==> config.mk <==
export PLATFORM = ihp-sg13g2
export DESIGN_NAME = q2_control
export DESIGN_NICKNAME = d
export VERILOG_FILES = /design/src/rtl/q2_control.sv
export SDC_FILE = /design/constraint.sdc
export NUM_CORES = 1
export LEC_CHECK = 0
export BUFFER_PORTS_ARGS = -buffer_cell sg13g2_buf_4
export CORE_AREA = 22 22 85 88
export CTS_BUF_LIST = sg13g2_buf_2 sg13g2_buf_4 sg13g2_buf_8
export DETAILED_ROUTE_END_ITERATION = 6
export DIE_AREA = 0 0 107 110
export PLACE_DENSITY = 0.64
export SKIP_CTS_REPAIR_TIMING = 1
export SLEW_MARGIN = 30
export SYNTH_ARGS = -nofsm -noshare
export SYNTH_HDL_FRONTEND = slang
export SYNTH_SLANG_ARGS = --single-unit
==> constraint.sdc <==
create_clock -name clk -period 2.8 [get_ports clk]
set_input_delay 0.42 -clock clk [delete_from_list [all_inputs] [get_ports clk]]
set_output_delay 0.42 -clock clk [all_outputs]
set_load 0.03 [all_outputs]
==> src/rtl/q2_control.sv <==
// Q2 bit-slice instruction sequencer and front-panel controller.
// Optional single-step port enabled by defining Q2_SINGLE_STEP_EN.
module q2_control #(
  parameter int WIDTH = 12
) (
  input  logic             clk,
  input  logic             rst,
  input  logic             run,
  input  logic             stop,
  input  logic             load_addr,
  input  logic             deposit,
  input  logic             examine,
`ifdef Q2_SINGLE_STEP_EN
  input  logic             step,
`endif
  input  logic [WIDTH-1:0] dbus_in,
  input  logic             a_zero,
  output logic             dep,
  output logic             rda,
  output logic             rdp,
  output logic             rdx,
  output logic             xin_zero,
  output logic             xin_shift,
  output logic             xin_p,
  output logic             xin_dbus,
  output logic             wra,
  output logic             wrx,
  output logic             wrp,
  output logic             wrs,
  output logic             incp,
  output logic             panel_rst,
  output logic [1:0]       alu_op,
  output logic             mem_rd,
  output logic             mem_wr,
  output logic             halted
);

  typedef enum logic [3:0] {
    S_IDLE, S_LDADDR, S_DEPOSIT, S_DEP_INC, S_EXAMINE, S_EXAM_INC,
    S_FETCH_OP, S_INC1, S_FETCH_ADDR, S_INC2, S_EXEC
  } state_t;

  localparam logic [2:0] OP_LD = 3'd0, OP_ST = 3'd1, OP_NOR = 3'd2, OP_ADD = 3'd3,
                         OP_JMP = 3'd4, OP_JZ = 3'd5, OP_HLT = 3'd6;

  state_t     state_q, state_d;
  logic       phase_q;   // 0 = SETUP, 1 = STROBE
  logic [2:0] opc_q;
  logic       stop_q, step_q, az_q;
  logic       done, step_go;

  logic unused_dbus;
  assign unused_dbus = ^dbus_in[WIDTH-4:0];

`ifdef Q2_SINGLE_STEP_EN
  assign step_go = step & ~run;
`else
  assign step_go = 1'b0;
`endif

  // Instruction boundary: end of EXEC, or end of INC1 for the one-word HLT.
  assign done = phase_q & ((state_q == S_EXEC) | ((state_q == S_INC1) & (opc_q == OP_HLT)));

  always_ff @(posedge clk) begin
    if (rst) begin
      state_q <= S_IDLE;
      phase_q <= 1'b0;
      opc_q   <= 3'd0;
      stop_q  <= 1'b0;
      step_q  <= 1'b0;
      az_q    <= 1'b0;
    end else begin
      state_q <= state_d;
      phase_q <= (state_q != S_IDLE) ? ~phase_q : 1'b0;
      if (state_q == S_FETCH_OP && phase_q) opc_q <= dbus_in[WIDTH-1 -: 3];
      if (state_q == S_EXEC && !phase_q)    az_q  <= a_zero;
      if (done)                             stop_q <= 1'b0;
      else if (stop && state_q != S_IDLE)   stop_q <= 1'b1;
      if (state_q == S_IDLE)                step_q <= step_go;
      else if (done)                        step_q <= 1'b0;
    end
  end

  always_comb begin
    state_d = state_q;
    case (state_q)
      S_IDLE: begin
        if (run | step_go)  state_d = S_FETCH_OP;
        else if (load_addr) state_d = S_LDADDR;
        else if (deposit)   state_d = S_DEPOSIT;
        else if (examine)   state_d = S_EXAMINE;
      end
      S_LDADDR:     if (phase_q) state_d = S_IDLE;
      S_DEPOSIT:    if (phase_q) state_d = S_DEP_INC;
      S_DEP_INC:    if (phase_q) state_d = S_IDLE;
      S_EXAMINE:    if (phase_q) state_d = S_EXAM_INC;
      S_EXAM_INC:   if (phase_q) state_d = S_IDLE;
      S_FETCH_OP:   if (phase_q) state_d = S_INC1;
      S_INC1:       if (phase_q) state_d = (opc_q == OP_HLT) ? S_IDLE : S_FETCH_ADDR;
      S_FETCH_ADDR: if (phase_q) state_d = S_INC2;
      S_INC2:       if (phase_q) state_d = S_EXEC;
      S_EXEC:       if (phase_q) state_d = (stop_q | stop | step_q) ? S_IDLE : S_FETCH_OP;
      default:      state_d = S_IDLE;
    endcase
  end

  // Enables/selects are held across both phases; strobes only in STROBE.
  always_comb begin
    dep = 1'b0; rda = 1'b0; rdp = 1'b0; rdx = 1'b0;
    xin_zero = 1'b0; xin_shift = 1'b0; xin_p = 1'b0; xin_dbus = 1'b0;
    wra = 1'b0; wrx = 1'b0; wrp = 1'b0; wrs = 1'b0; incp = 1'b0;
    panel_rst = 1'b0; alu_op = 2'b00; mem_rd = 1'b0; mem_wr = 1'b0;
    halted = (state_q == S_IDLE);
    case (state_q)
      S_LDADDR:  panel_rst = 1'b1;
      S_DEPOSIT: begin dep = 1'b1; rdp = 1'b1; mem_wr = phase_q; end
      S_EXAMINE: begin rdp = 1'b1; mem_rd = 1'b1; end
      S_DEP_INC, S_EXAM_INC, S_INC1, S_INC2: incp = phase_q;
      S_FETCH_OP: begin rdp = 1'b1; mem_rd = 1'b1; end
      S_FETCH_ADDR: begin rdp = 1'b1; mem_rd = 1'b1; xin_dbus = 1'b1; wrx = phase_q; end
      S_EXEC: begin
        // X carries the operand address / jump target on abus.
        case (opc_q)
          OP_LD:  begin rdx = 1'b1; mem_rd = 1'b1; alu_op = 2'b00; wra = phase_q; end
          OP_ST:  begin rdx = 1'b1; rda = 1'b1; mem_wr = phase_q; end
          OP_NOR: begin rdx = 1'b1; mem_rd = 1'b1; alu_op = 2'b01; wra = phase_q; end
          OP_ADD: begin rdx = 1'b1; mem_rd = 1'b1; alu_op = 2'b10; wra = phase_q; wrs = phase_q; end
          OP_JMP: begin rdx = 1'b1; wrp = phase_q; end
          OP_JZ:  begin rdx = 1'b1; wrp = phase_q & az_q; end
          default: ;
        endcase
      end
      default: ;
    endcase
  end

endmodule
==> metrics.txt, run 1 <==
result of the run finished clean; cell area after synthesis between 0.001 and 0.0015 mm²; Max Fclk between 0.6 and 0.7 GHz; floorplan die width 107 µm; net switching power 0.000207 W; library cell occupying the most area in the post-synthesis netlist sg13g2_dfrbpq_1; headroom to the max-slew limit 0.873; number of buffers and inverters on the critical path 1; launch instance of the worst min-delay path phase_q; worst clock skew on the final layout about 0.0064 ns; ratio of final minimum period to clock period 0.572; top-area cell type share of the netlist area 0.335; startpoint types register; final-stage net count 164; required time of the critical path ~2.4 ns; vias after detailed routing between 800 and 900; Final WS setup 1.20 ns; unrepaired setup endpoints after global routing no; post-layout utilization of the core 0.464; number of synthesis warnings 1; area overhead of the layout relative to synthesis 28.1%; worst slack at placement about 1.4 ns; number of max-cap violations 0; shortest period the worst path allows 1.60 ns; number of I/O pins 39; Worst Tran Pin Value 0.319 ns; fraction of final layout cells with drive strength greater than 1 0.225; number of diodes added for antenna fixing 0; Netlist cell types 31; Antenna Nets Post-Route 0; crit path DAT 1.18 ns; Cell Count, Final, Fillers Out 142; Detailed Routing Iterations Pass 1 4; portion of total power attributed to combinational logic 0.478; die extent in y 110 µm; FF-to-FF setup slack 1.51 ns; clock insertion delay at the later pin of the skew report ~0.17 ns; Starting Density 0.362; hold depth 1; leak pwr 144 nW; overall track demand over capacity in global routing 0.0405; delay of the slowest cell on the worst path 0.27 ns; average detailed-routed wire length per instance 23.2 µm; Via-to-Cell Ratio between 5 and 6; tightest hold margin 0.315 ns; crit path max fanout 7; remaining routing DRC violations 0; flops & latches, synth 10; slowest stage cell, crit path sg13g2_dfrbpq_1; worst path cell trace nand2_1, nor3_1, and3_1, and2_1, buf_4; clock share of power 0.094; maximum number of pins on one net before global-route repair 9; number of buffers created by CTS 3; wire length reported by the detailed router about 3300 µm; Mapped Avg Cell Area 13.9 µm²; Reg clk slew, reported paths 0.07 ns; cell type group with the largest total delay on the critical path simple AND/OR/NAND/NOR gates; worst flop-to-flop path endpoint state_q[2]; # fillers between 200 and 300; Hold WC Path Type reg -> reg; sequential area share after synthesis 0.335; final hold vios 0; beginning of the worst register-to-register path state_q[2]; vias in the first global route approximately 850; top cells by area, synth sg13g2_dfrbpq_1 33%, sg13g2_a221oi_1 5.0%, sg13g2_mux2_1 5.0%; full die area 0.0118 mm²; Pwr per Cell Area 306 mW/mm²; Cells after DPL 139; Int Power between 0.0003 and 0.0004 W; sequential fraction of design power 0.428; number of clock sinks 10; Setup crit end kind primary output; synthesized netlist cell count ~110; well-tap cell count 0; Clock Root Buffer sg13g2_buf_2; wire length of the first global-routing pass 5130 µm; fin. max-slew vios 0; GRT Residual Overflow 0; GP Congestion slightly below 0.5; Rows 17; setup TNS 0 ns; Sw Share 0.361; DP Wirelength 2720 µm; number of cells on the worst reg-to-reg path 5; endpoint of the worst hold-timing path phase_q; Max H-tree Level 1; placeable core region just over 0.004 mm²; Setup Viol. Count Final 0; Longest Clk Path Bufs 2; IO Port Bufs 26; iteration-0 DRC count of the detailed router 74; Worst Setup Path Type reg -> out; largest voltage drop on the vdd net 0.00261 V; antenna violations before repair 0; number of max-fanout violations in the final report 0; CTS tree built
## power by group through the flow
stage	sequential [W]	clock, W	combinational [W]
CTS	0.000246	0.0000554	0.000275
detailed placement	0.000249	0	0.000274
global route	0.000249	0.0000604	0.000301
global placement	0.000250	0	0.000273
floorplan	0.000243	0	0.000215
finish	0.000246	0.0000539	0.000274
## worst reg2reg max path, delay by kind of cell, from the launching register on
kind            cells  stage delay (ns)
simple gates        2             0.37
compound gates      2             0.39
buf+inv             1             0.15
flops               1             0.24
## metrics by stage
step                      total power (W)  instance area [µm²]
after detailed placement         0.000523                 1850
after global routing             0.000610                 1880
after global placement           0.000523                 1850
after CTS                        0.000576                 1880
after floorplan                  0.000458                 1540
final                            0.000574                 1880
## logic make-up after synthesis
| kind of cell | count (synthesis) | synth area share |
|---|---|---|
| simple gates | 57 | 0.377 |
| compound gates | 17 | 0.128 |
| buf+inv | 15 | 0.102 |
| flops | 10 | 0.335 |
| mux | 4 | 0.0496 |
| other cells | 2 | 0.00991 |
## Yosys cell counts
| cell | n |
|---|---|
| sg13g2_a21o_1 | 1 |
| sg13g2_buf_8 | 3 |
| sg13g2_a221oi_1 | 5 |
| sg13g2_buf_1 | 5 |
| sg13g2_mux2_1 | 4 |
| sg13g2_and4_1 | 1 |
| sg13g2_tielo | 1 |
| sg13g2_nand3b_1 | 1 |
| sg13g2_nor4_2 | 1 |
| sg13g2_and3_1 | 2 |
| sg13g2_inv_1 | 6 |
| sg13g2_or3_1 | 2 |
| sg13g2_and2_1 | 7 |
| sg13g2_nand2b_1 | 3 |
| sg13g2_dfrbpq_1 | 10 |
| sg13g2_or4_1 | 1 |
| sg13g2_tiehi | 1 |
| sg13g2_nor2_1 | 8 |
| sg13g2_nor3_1 | 6 |
| sg13g2_nand2_1 | 5 |
| sg13g2_nand3_1 | 2 |
| sg13g2_or2_1 | 2 |
| sg13g2_or2_2 | 1 |
| sg13g2_buf_2 | 1 |
| sg13g2_nor2b_1 | 8 |
| sg13g2_nand4_1 | 2 |
| sg13g2_nor4_1 | 4 |
| sg13g2_nor2b_2 | 1 |
| sg13g2_a22oi_1 | 1 |
| sg13g2_o21ai_1 | 3 |
| sg13g2_a21oi_1 | 7 |
## registers in the layout (all words and copies together), names as in the netlist
name and count:
opc_q 3, stop_q 1, state_q 4, az_q 1, phase_q 1
## metal layers
layer   share of wire  global-route usage  vias to the layer above  wire, µm
Metal2           0.53               0.101                      362      1760
Metal4          0.017                   0                        0        57
Metal3           0.45              0.0646                       13      1480
Metal1              -                   -                      434         -
Metal5              0                   0                        -         0
## cell type report
| type | instances | area, µm² | share of cell area |
|---|---|---|---|
| clock buffers | 3 | 27.2 | 0.0145 |
| tie cells | 13 | 94.3 | 0.0503 |
| inverters | 6 | 32.7 | 0.0174 |
| repair buffers | 32 | 421 | 0.224 |
| multi-input cells | 78 | 811 | 0.432 |
| flip-flops and latches | 10 | 490 | 0.261 |
## placed cells by master (no fill, tap or decap)
master / Yosys / routed
sg13g2_nand3_1: 2 / 2
sg13g2_nand2b_1: 3 / 3
sg13g2_nand2_1: 5 / 5
sg13g2_tiehi: 1 / 10
sg13g2_or2_1: 2 / 2
sg13g2_or4_1: 1 / 1
sg13g2_a21oi_1: 7 / 7
sg13g2_nor4_1: 4 / 4
sg13g2_nor2b_2: 1 / 1
sg13g2_buf_4: 0 / 26
sg13g2_tielo: 1 / 3
sg13g2_nand3b_1: 1 / 1
sg13g2_buf_2: 1 / 3
sg13g2_nand4_1: 2 / 2
sg13g2_mux2_1: 4 / 4
sg13g2_a221oi_1: 5 / 5
sg13g2_and4_1: 1 / 1
sg13g2_or2_2: 1 / 1
sg13g2_nor2_1: 8 / 8
sg13g2_o21ai_1: 3 / 3
sg13g2_a21o_1: 1 / 1
sg13g2_or3_1: 2 / 2
sg13g2_nor2b_1: 8 / 8
sg13g2_and3_1: 2 / 2
sg13g2_and2_1: 7 / 7
sg13g2_nor3_1: 6 / 6
sg13g2_inv_1: 6 / 6
sg13g2_dfrbpq_1: 10 / 10
sg13g2_a22oi_1: 1 / 1
sg13g2_nor4_2: 1 / 1
sg13g2_buf_1: 5 / 6
## worst max path at each step
stage,end,slack [ns],start,depth (start not counted)
2_1_floorplan,wrs,1.36,state_q[3],5
3_3_place_gp,wrs,1.40,state_q[3],5
3_5_place_dp,wrs,1.40,state_q[2],5
4_1_cts,wrs,1.19,state_q[2],5
5_1_grt,wrs,1.10,state_q[2],5
6_report,wrs,1.20,state_q[3],5
Power figures use the tool's default switching activity.
==> run 2, diff against run 1 <==
PLACE_DENSITY = 0.66   (was 0.64)
clock period = 1.3 ns   (was 2.8 ns; I/O delays follow)
==> run 2 against run 1 <==
Against the previous run: cell area up 3.4%; register-to-register slack worse by 1.3 ns; utilization up 1.6 points; non-clock buffer count up 5; final cell count up 3.5%; routed wire length up 3.5%; first-iteration DRC count up 22%; global-route usage up 0.054 points; die area unchanged.
==> metrics.txt, run 2 (synthesized netlist as in run 1, its figures left out) <==
floorplan die width 107 µm (unchanged); area overhead of the layout relative to synthesis 32.5%; hold depth 2 (+1); delay of the slowest cell on the worst path 0.24 ns (-0.03 ns); global-route track usage on Metal4 0.00245 (+0.00245); depth of the critical timing path with buffers and inverters included 5 (unchanged); Starting Density 0.362 (unchanged); shortest period the worst path allows 1.23 ns; Pwr per Cell Area 664 mW/mm² (+120%); Reg clk slew, reported paths 0.07 ns (about the same); ratio of final minimum period to clock period 0.946; FF-to-FF setup slack 0.19 ns (-1.32 ns); Via-to-Cell Ratio 5.67 (-0.54%); most frequent cells in the layout 26 x sg13g2_buf_4, 10 x sg13g2_tiehi, 10 x sg13g2_buf_1; vias after detailed routing 833 (+3.0%); number of buffers and inverters on the critical path 1 (unchanged); leak pwr 140 nW (-3.0%); CTS tree built; Cells after DPL 143 (+2.9%); largest reg by FF count state_q; placeable core region 0.00404 mm² (unchanged); average detailed-routed wire length per instance 23.2 µm (about the same); worst clock skew on the final layout 0.0120 ns (+0.00565 ns); required time of the critical path 1.11 ns (-1.27 ns); iteration-0 DRC count of the detailed router 90 (+22%); DP Wirelength 2790 µm (+2.6%); GRT Residual Overflow 0 (unchanged); antenna violations before repair 0 (unchanged); overall track demand over capacity in global routing 0.0411 (+0.000539); Metal3 Resource Use GR 0.0602 (-0.00446); worst path cell trace or2_1, nor3_2, and3_1, and2_1, buf_4; final hold vios 0 (unchanged); startpoint types register; largest voltage drop on the vdd net 0.00557 V (+110%); wire length reported by the detailed router 3410 µm (+3.5%); number of diodes added for antenna fixing 0 (unchanged); most common library cell in the layout ignoring fill and taps sg13g2_buf_4; tightest hold margin 0.175 ns (-0.140 ns); Longest Clk Path Bufs 2 (unchanged); wire length of the first global-routing pass 5230 µm (+2.0%); slowest stage cell, crit path sg13g2_dfrbpq_2; crit path DAT 1.03 ns (-0.15 ns); clock insertion delay at the later pin of the skew report 0.17 ns (about the same); headroom to the max-slew limit 0.894 (+0.0209); Setup Viol. Count Final 0 (unchanged); # fillers 259 (+2.0%); max FFs per register 4 (unchanged); GR Layer Usage Metal2 0.107 (+0.00572); maximum number of pins on one net before global-route repair 9 (unchanged); Worst Tran Pin Value 0.267 ns (-0.0523 ns); Rows 17 (unchanged); Cell Count, Final, Fillers Out 147 (+3.5%); die extent in y 110 µm (unchanged); number of max-cap violations 0 (unchanged); top flop regs state_q: 4 flops, opc_q: 3 flops; full die area 0.0118 mm² (unchanged); result of the run finished clean; Hold WC Path Type in -> reg; unrepaired setup endpoints after global routing no; Clock Root Buffer sg13g2_buf_2; Setup crit end kind primary output; Antenna Nets Post-Route 0 (unchanged); vias in the first global route 868 (+1.9%); crit path max fanout 7 (unchanged); Detailed Routing Iterations Pass 1 4 (unchanged); number of I/O pins 39 (unchanged); GP Congestion 0.476 (-4.2%); busiest metal layer after global routing Metal2; cell type group with the largest total delay on the critical path simple AND/OR/NAND/NOR gates; Worst Setup Path Type reg -> out; number of buffers created by CTS 3 (unchanged); fin. max-slew vios 0 (unchanged); number of cells on the worst reg-to-reg path 4 (-1); Max Fclk 0.813 GHz; remaining routing DRC violations 0 (unchanged); fraction of final layout cells with drive strength greater than 1 0.279 (+0.0536); well-tap cell count 0 (unchanged); Max H-tree Level 1 (unchanged); final-stage net count 169 (+3.0%); IO Port Bufs 26 (unchanged); number of max-fanout violations in the final report 0 (unchanged); number of clock sinks 10 (unchanged)
-- run 2: area by class of cell --
| class | count | area (µm²) | share of cell area |
|---|---|---|---|
| Clock buffer | 3 | 27.2 | 0.0140 |
| Inverter | 6 | 32.7 | 0.0168 |
| Multi-Input combinational cell | 78 | 829 | 0.428 |
| Sequential cell | 10 | 497 | 0.256 |
| Tie cell | 13 | 94.3 | 0.0486 |
| Timing Repair Buffer | 37 | 459 | 0.237 |
-- run 2: report_power, final --
part,internal (W),total (W),switching (W)
Clock,0.0000462,0.000116,0.0000698
Sequential,0.000501,0.000561,0.0000601
Combinational,0.000274,0.000611,0.000337
-- run 2: worst paths after layout --
| path | startpoint | endpoint |
|---|---|---|
| worst max register to register | state_q[1] | opc_q[0] |
| worst max-delay path | state_q[0] | wrs |
| worst min-delay path | rst | state_q[0] |
| worst min register to register | stop_q | stop_q |
-- run 2: metrics by stage --
stage	cell area, µm²	setup TNS [ns]	worst slack (ns)	util	total power [W]
finish	1940	0	0.0700	0.480	0.00129
global placement	1880	0	0.134	0.465	0.00115
floorplan	1540	0	0.0854	-	0.000986
global route	1940	0	0.00747	0.480	0.00136
CTS	1910	-0.129	-0.0823	0.471	0.00127
detailed placement	1880	0	0.129	0.465	0.00115
-- run 2: routing by layer --
layer	vias to the layer above	wire length [µm]
Metal5	-	0
Metal3	17	1380
Metal2	371	1940
Metal4	0	89
Metal1	445	-
==> run 3, diff against run 2 <==
HOLD_SLACK_MARGIN = 0.02   (was not set)
RECOVER_POWER = 50   (was not set)
==> run 3 against run 2 <==
Against the previous run: global-route usage unchanged; critical path type unchanged; power shrank 0.23%; sequential share of layout area shrank 0.070 points; final cell count unchanged; non-clock buffer count unchanged; first-iteration DRC count stayed put.
==> metrics.txt, run 3 (synthesized netlist as in run 1, its figures left out) <==
result of the run finished clean; full die area 0.0118 mm² (unchanged); number of diodes added for antenna fixing 0 (unchanged); Metal3 WL 1380 µm (unchanged); fraction of final layout cells with drive strength greater than 1 0.272 (-0.00680); number of buffers created by CTS 3 (unchanged); worst clock skew on the final layout 0.0120 ns (+0.0000103 ns); largest voltage drop on the vdd net 0.00519 V (-6.8%); worst slack at placement 0.129 ns (unchanged); Via-to-Cell Ratio 5.67 (unchanged); GP Congestion 0.476 (unchanged); maximum number of pins on one net before global-route repair 9 (unchanged); max FFs per register 4 (unchanged); crit path DAT 1.04 ns (about the same); leak pwr 140 nW (about the same); required time of the critical path 1.11 ns (about the same); Worst Setup Path Type reg -> out; well-tap cell count 0 (unchanged); worst path cell trace or2_1, nor3_2, and3_1, and2_1, buf_4; area overhead of the layout relative to synthesis 32.3% (about the same); Detailed Routing Iterations Pass 1 4 (unchanged); wire length reported by the detailed router 3410 µm (about the same); Max H-tree Level 1 (unchanged); fin. max-slew vios 0 (unchanged); tightest hold margin 0.174 ns (-0.000210 ns); number of I/O pins 39 (unchanged); iteration-0 DRC count of the detailed router 90 (unchanged); vias in the first global route 868 (unchanged); number of buffers and inverters on the critical path 1 (unchanged); CTS tree built; Clock Root Buffer sg13g2_buf_2; IO Port Bufs 26 (unchanged); Longest Clk Path Bufs 2 (unchanged); shortest period the worst path allows 1.23 ns (+0.0000965 ns); remaining routing DRC violations 0 (unchanged); delay of the slowest cell on the worst path 0.24 ns (about the same); antenna violations before repair 0 (unchanged); top flop regs state_q: 4 flops, opc_q: 3 flops; startpoint types register; Final WS setup 0.0699 ns (-0.0000965 ns); Starting Density 0.362 (unchanged); placeable core region 0.00404 mm² (unchanged); floorplan die width 107 µm (unchanged); total length of routed Metal4 wires 89 µm (unchanged); Setup crit end kind primary output; setup TNS 0 ns (unchanged); most frequent cells in the layout 26 x sg13g2_buf_4, 10 x sg13g2_tiehi, 10 x sg13g2_buf_1; slowest stage cell, crit path sg13g2_dfrbpq_2; number of clock sinks 10 (unchanged); Antenna Nets Post-Route 0 (unchanged); vias after detailed routing 833 (unchanged); cell type group with the largest total delay on the critical path simple AND/OR/NAND/NOR gates; unrepaired setup endpoints after global routing no; Reg clk slew, reported paths 0.07 ns (about the same); number of max-cap violations 0 (unchanged); final total power 0.00128 W (-0.23%); Layout Cell Area excl Fill 0.00194 mm² (about the same); Worst Tran Pin Value 0.267 ns (+0.0000410 ns); Setup Viol. Count Final 0 (unchanged); largest reg by FF count state_q; overall track demand over capacity in global routing 0.0411 (unchanged); final hold vios 0 (unchanged); most common library cell in the layout ignoring fill and taps sg13g2_buf_4; Critical path origin state_q[0]; Rows 17 (unchanged); launch instance of the worst min-delay path rst; beginning of the worst register-to-register path state_q[2]; Metal2 wire length 1940 µm (-0.10%); headroom to the max-slew limit 0.894 (about the same); Max Fclk 0.813 GHz (about the same); ratio of final minimum period to clock period 0.946 (about the same); average detailed-routed wire length per instance 23.2 µm (about the same); die extent in y 110 µm (unchanged); final-stage net count 169 (unchanged); Hold WC Path Type in -> reg; Pwr per Cell Area 663 mW/mm² (-0.14%); number of max-fanout violations in the final report 0 (unchanged); crit path max fanout 7 (unchanged); area of placed instances 0.00188 mm² (unchanged); clock insertion delay at the later pin of the skew report 0.17 ns (about the same); wire length of the first global-routing pass 5230 µm (unchanged); DP Wirelength 2790 µm (unchanged); GRT Residual Overflow 0 (unchanged)
==> run 3: cell types whose count changed in the layout (fill, tap and decap cells not counted) <==
| cell | previous run | this run |
|---|---|---|
| sg13g2_dfrbpq_2 | 4 | 3 |
| sg13g2_dfrbpq_1 | 6 | 7 |
==> run 3: layout make-up <==
| class | instances | area (µm²) |
|---|---|---|
| repair buffers | 37 | 459 |
| fillers | 260 | 2100 |
| multi-input cells | 78 | 829 |
| clock buffers | 3 | 27.2 |
| inverters | 6 | 32.7 |
| flip-flops and latches | 10 | 495 |
| tie cells | 13 | 94.3 |
==> run 3: final timing paths <==
kind	endpoint	slack (ns)	cells after the start
setup reg to reg	state_q[3]	0.17	5
hold reg to reg	stop_q	0.33	2
hold / removal	state_q[0]	0.17	2
setup / recovery	wrs	0.07	5
==> run 3: through the flow <==
| stage | util | cells |
|---|---|---|
| after floorplan | - | 116 |
| after global placement | 0.465 | 143 |
| after detailed placement | 0.465 | 143 |
| after CTS | 0.471 | 146 |
| after global routing | 0.480 | 147 |
| final | 0.480 | 147 |
==> run 3: power breakdown <==
part	internal (W)	switching, W
sequential	0.000499	0.0000601
combinational	0.000273	0.000337
clock	0.0000462	0.0000698
total	0.000818	0.000467
==> run 3: routing by layer <==
metal,vias up,global-route usage,part of all wire
Metal2,371,0.107,0.57
Metal3,17,0.0602,0.41
Metal4,0,0.00245,0.026
Metal5,-,0,0
Metal1,445,-,-
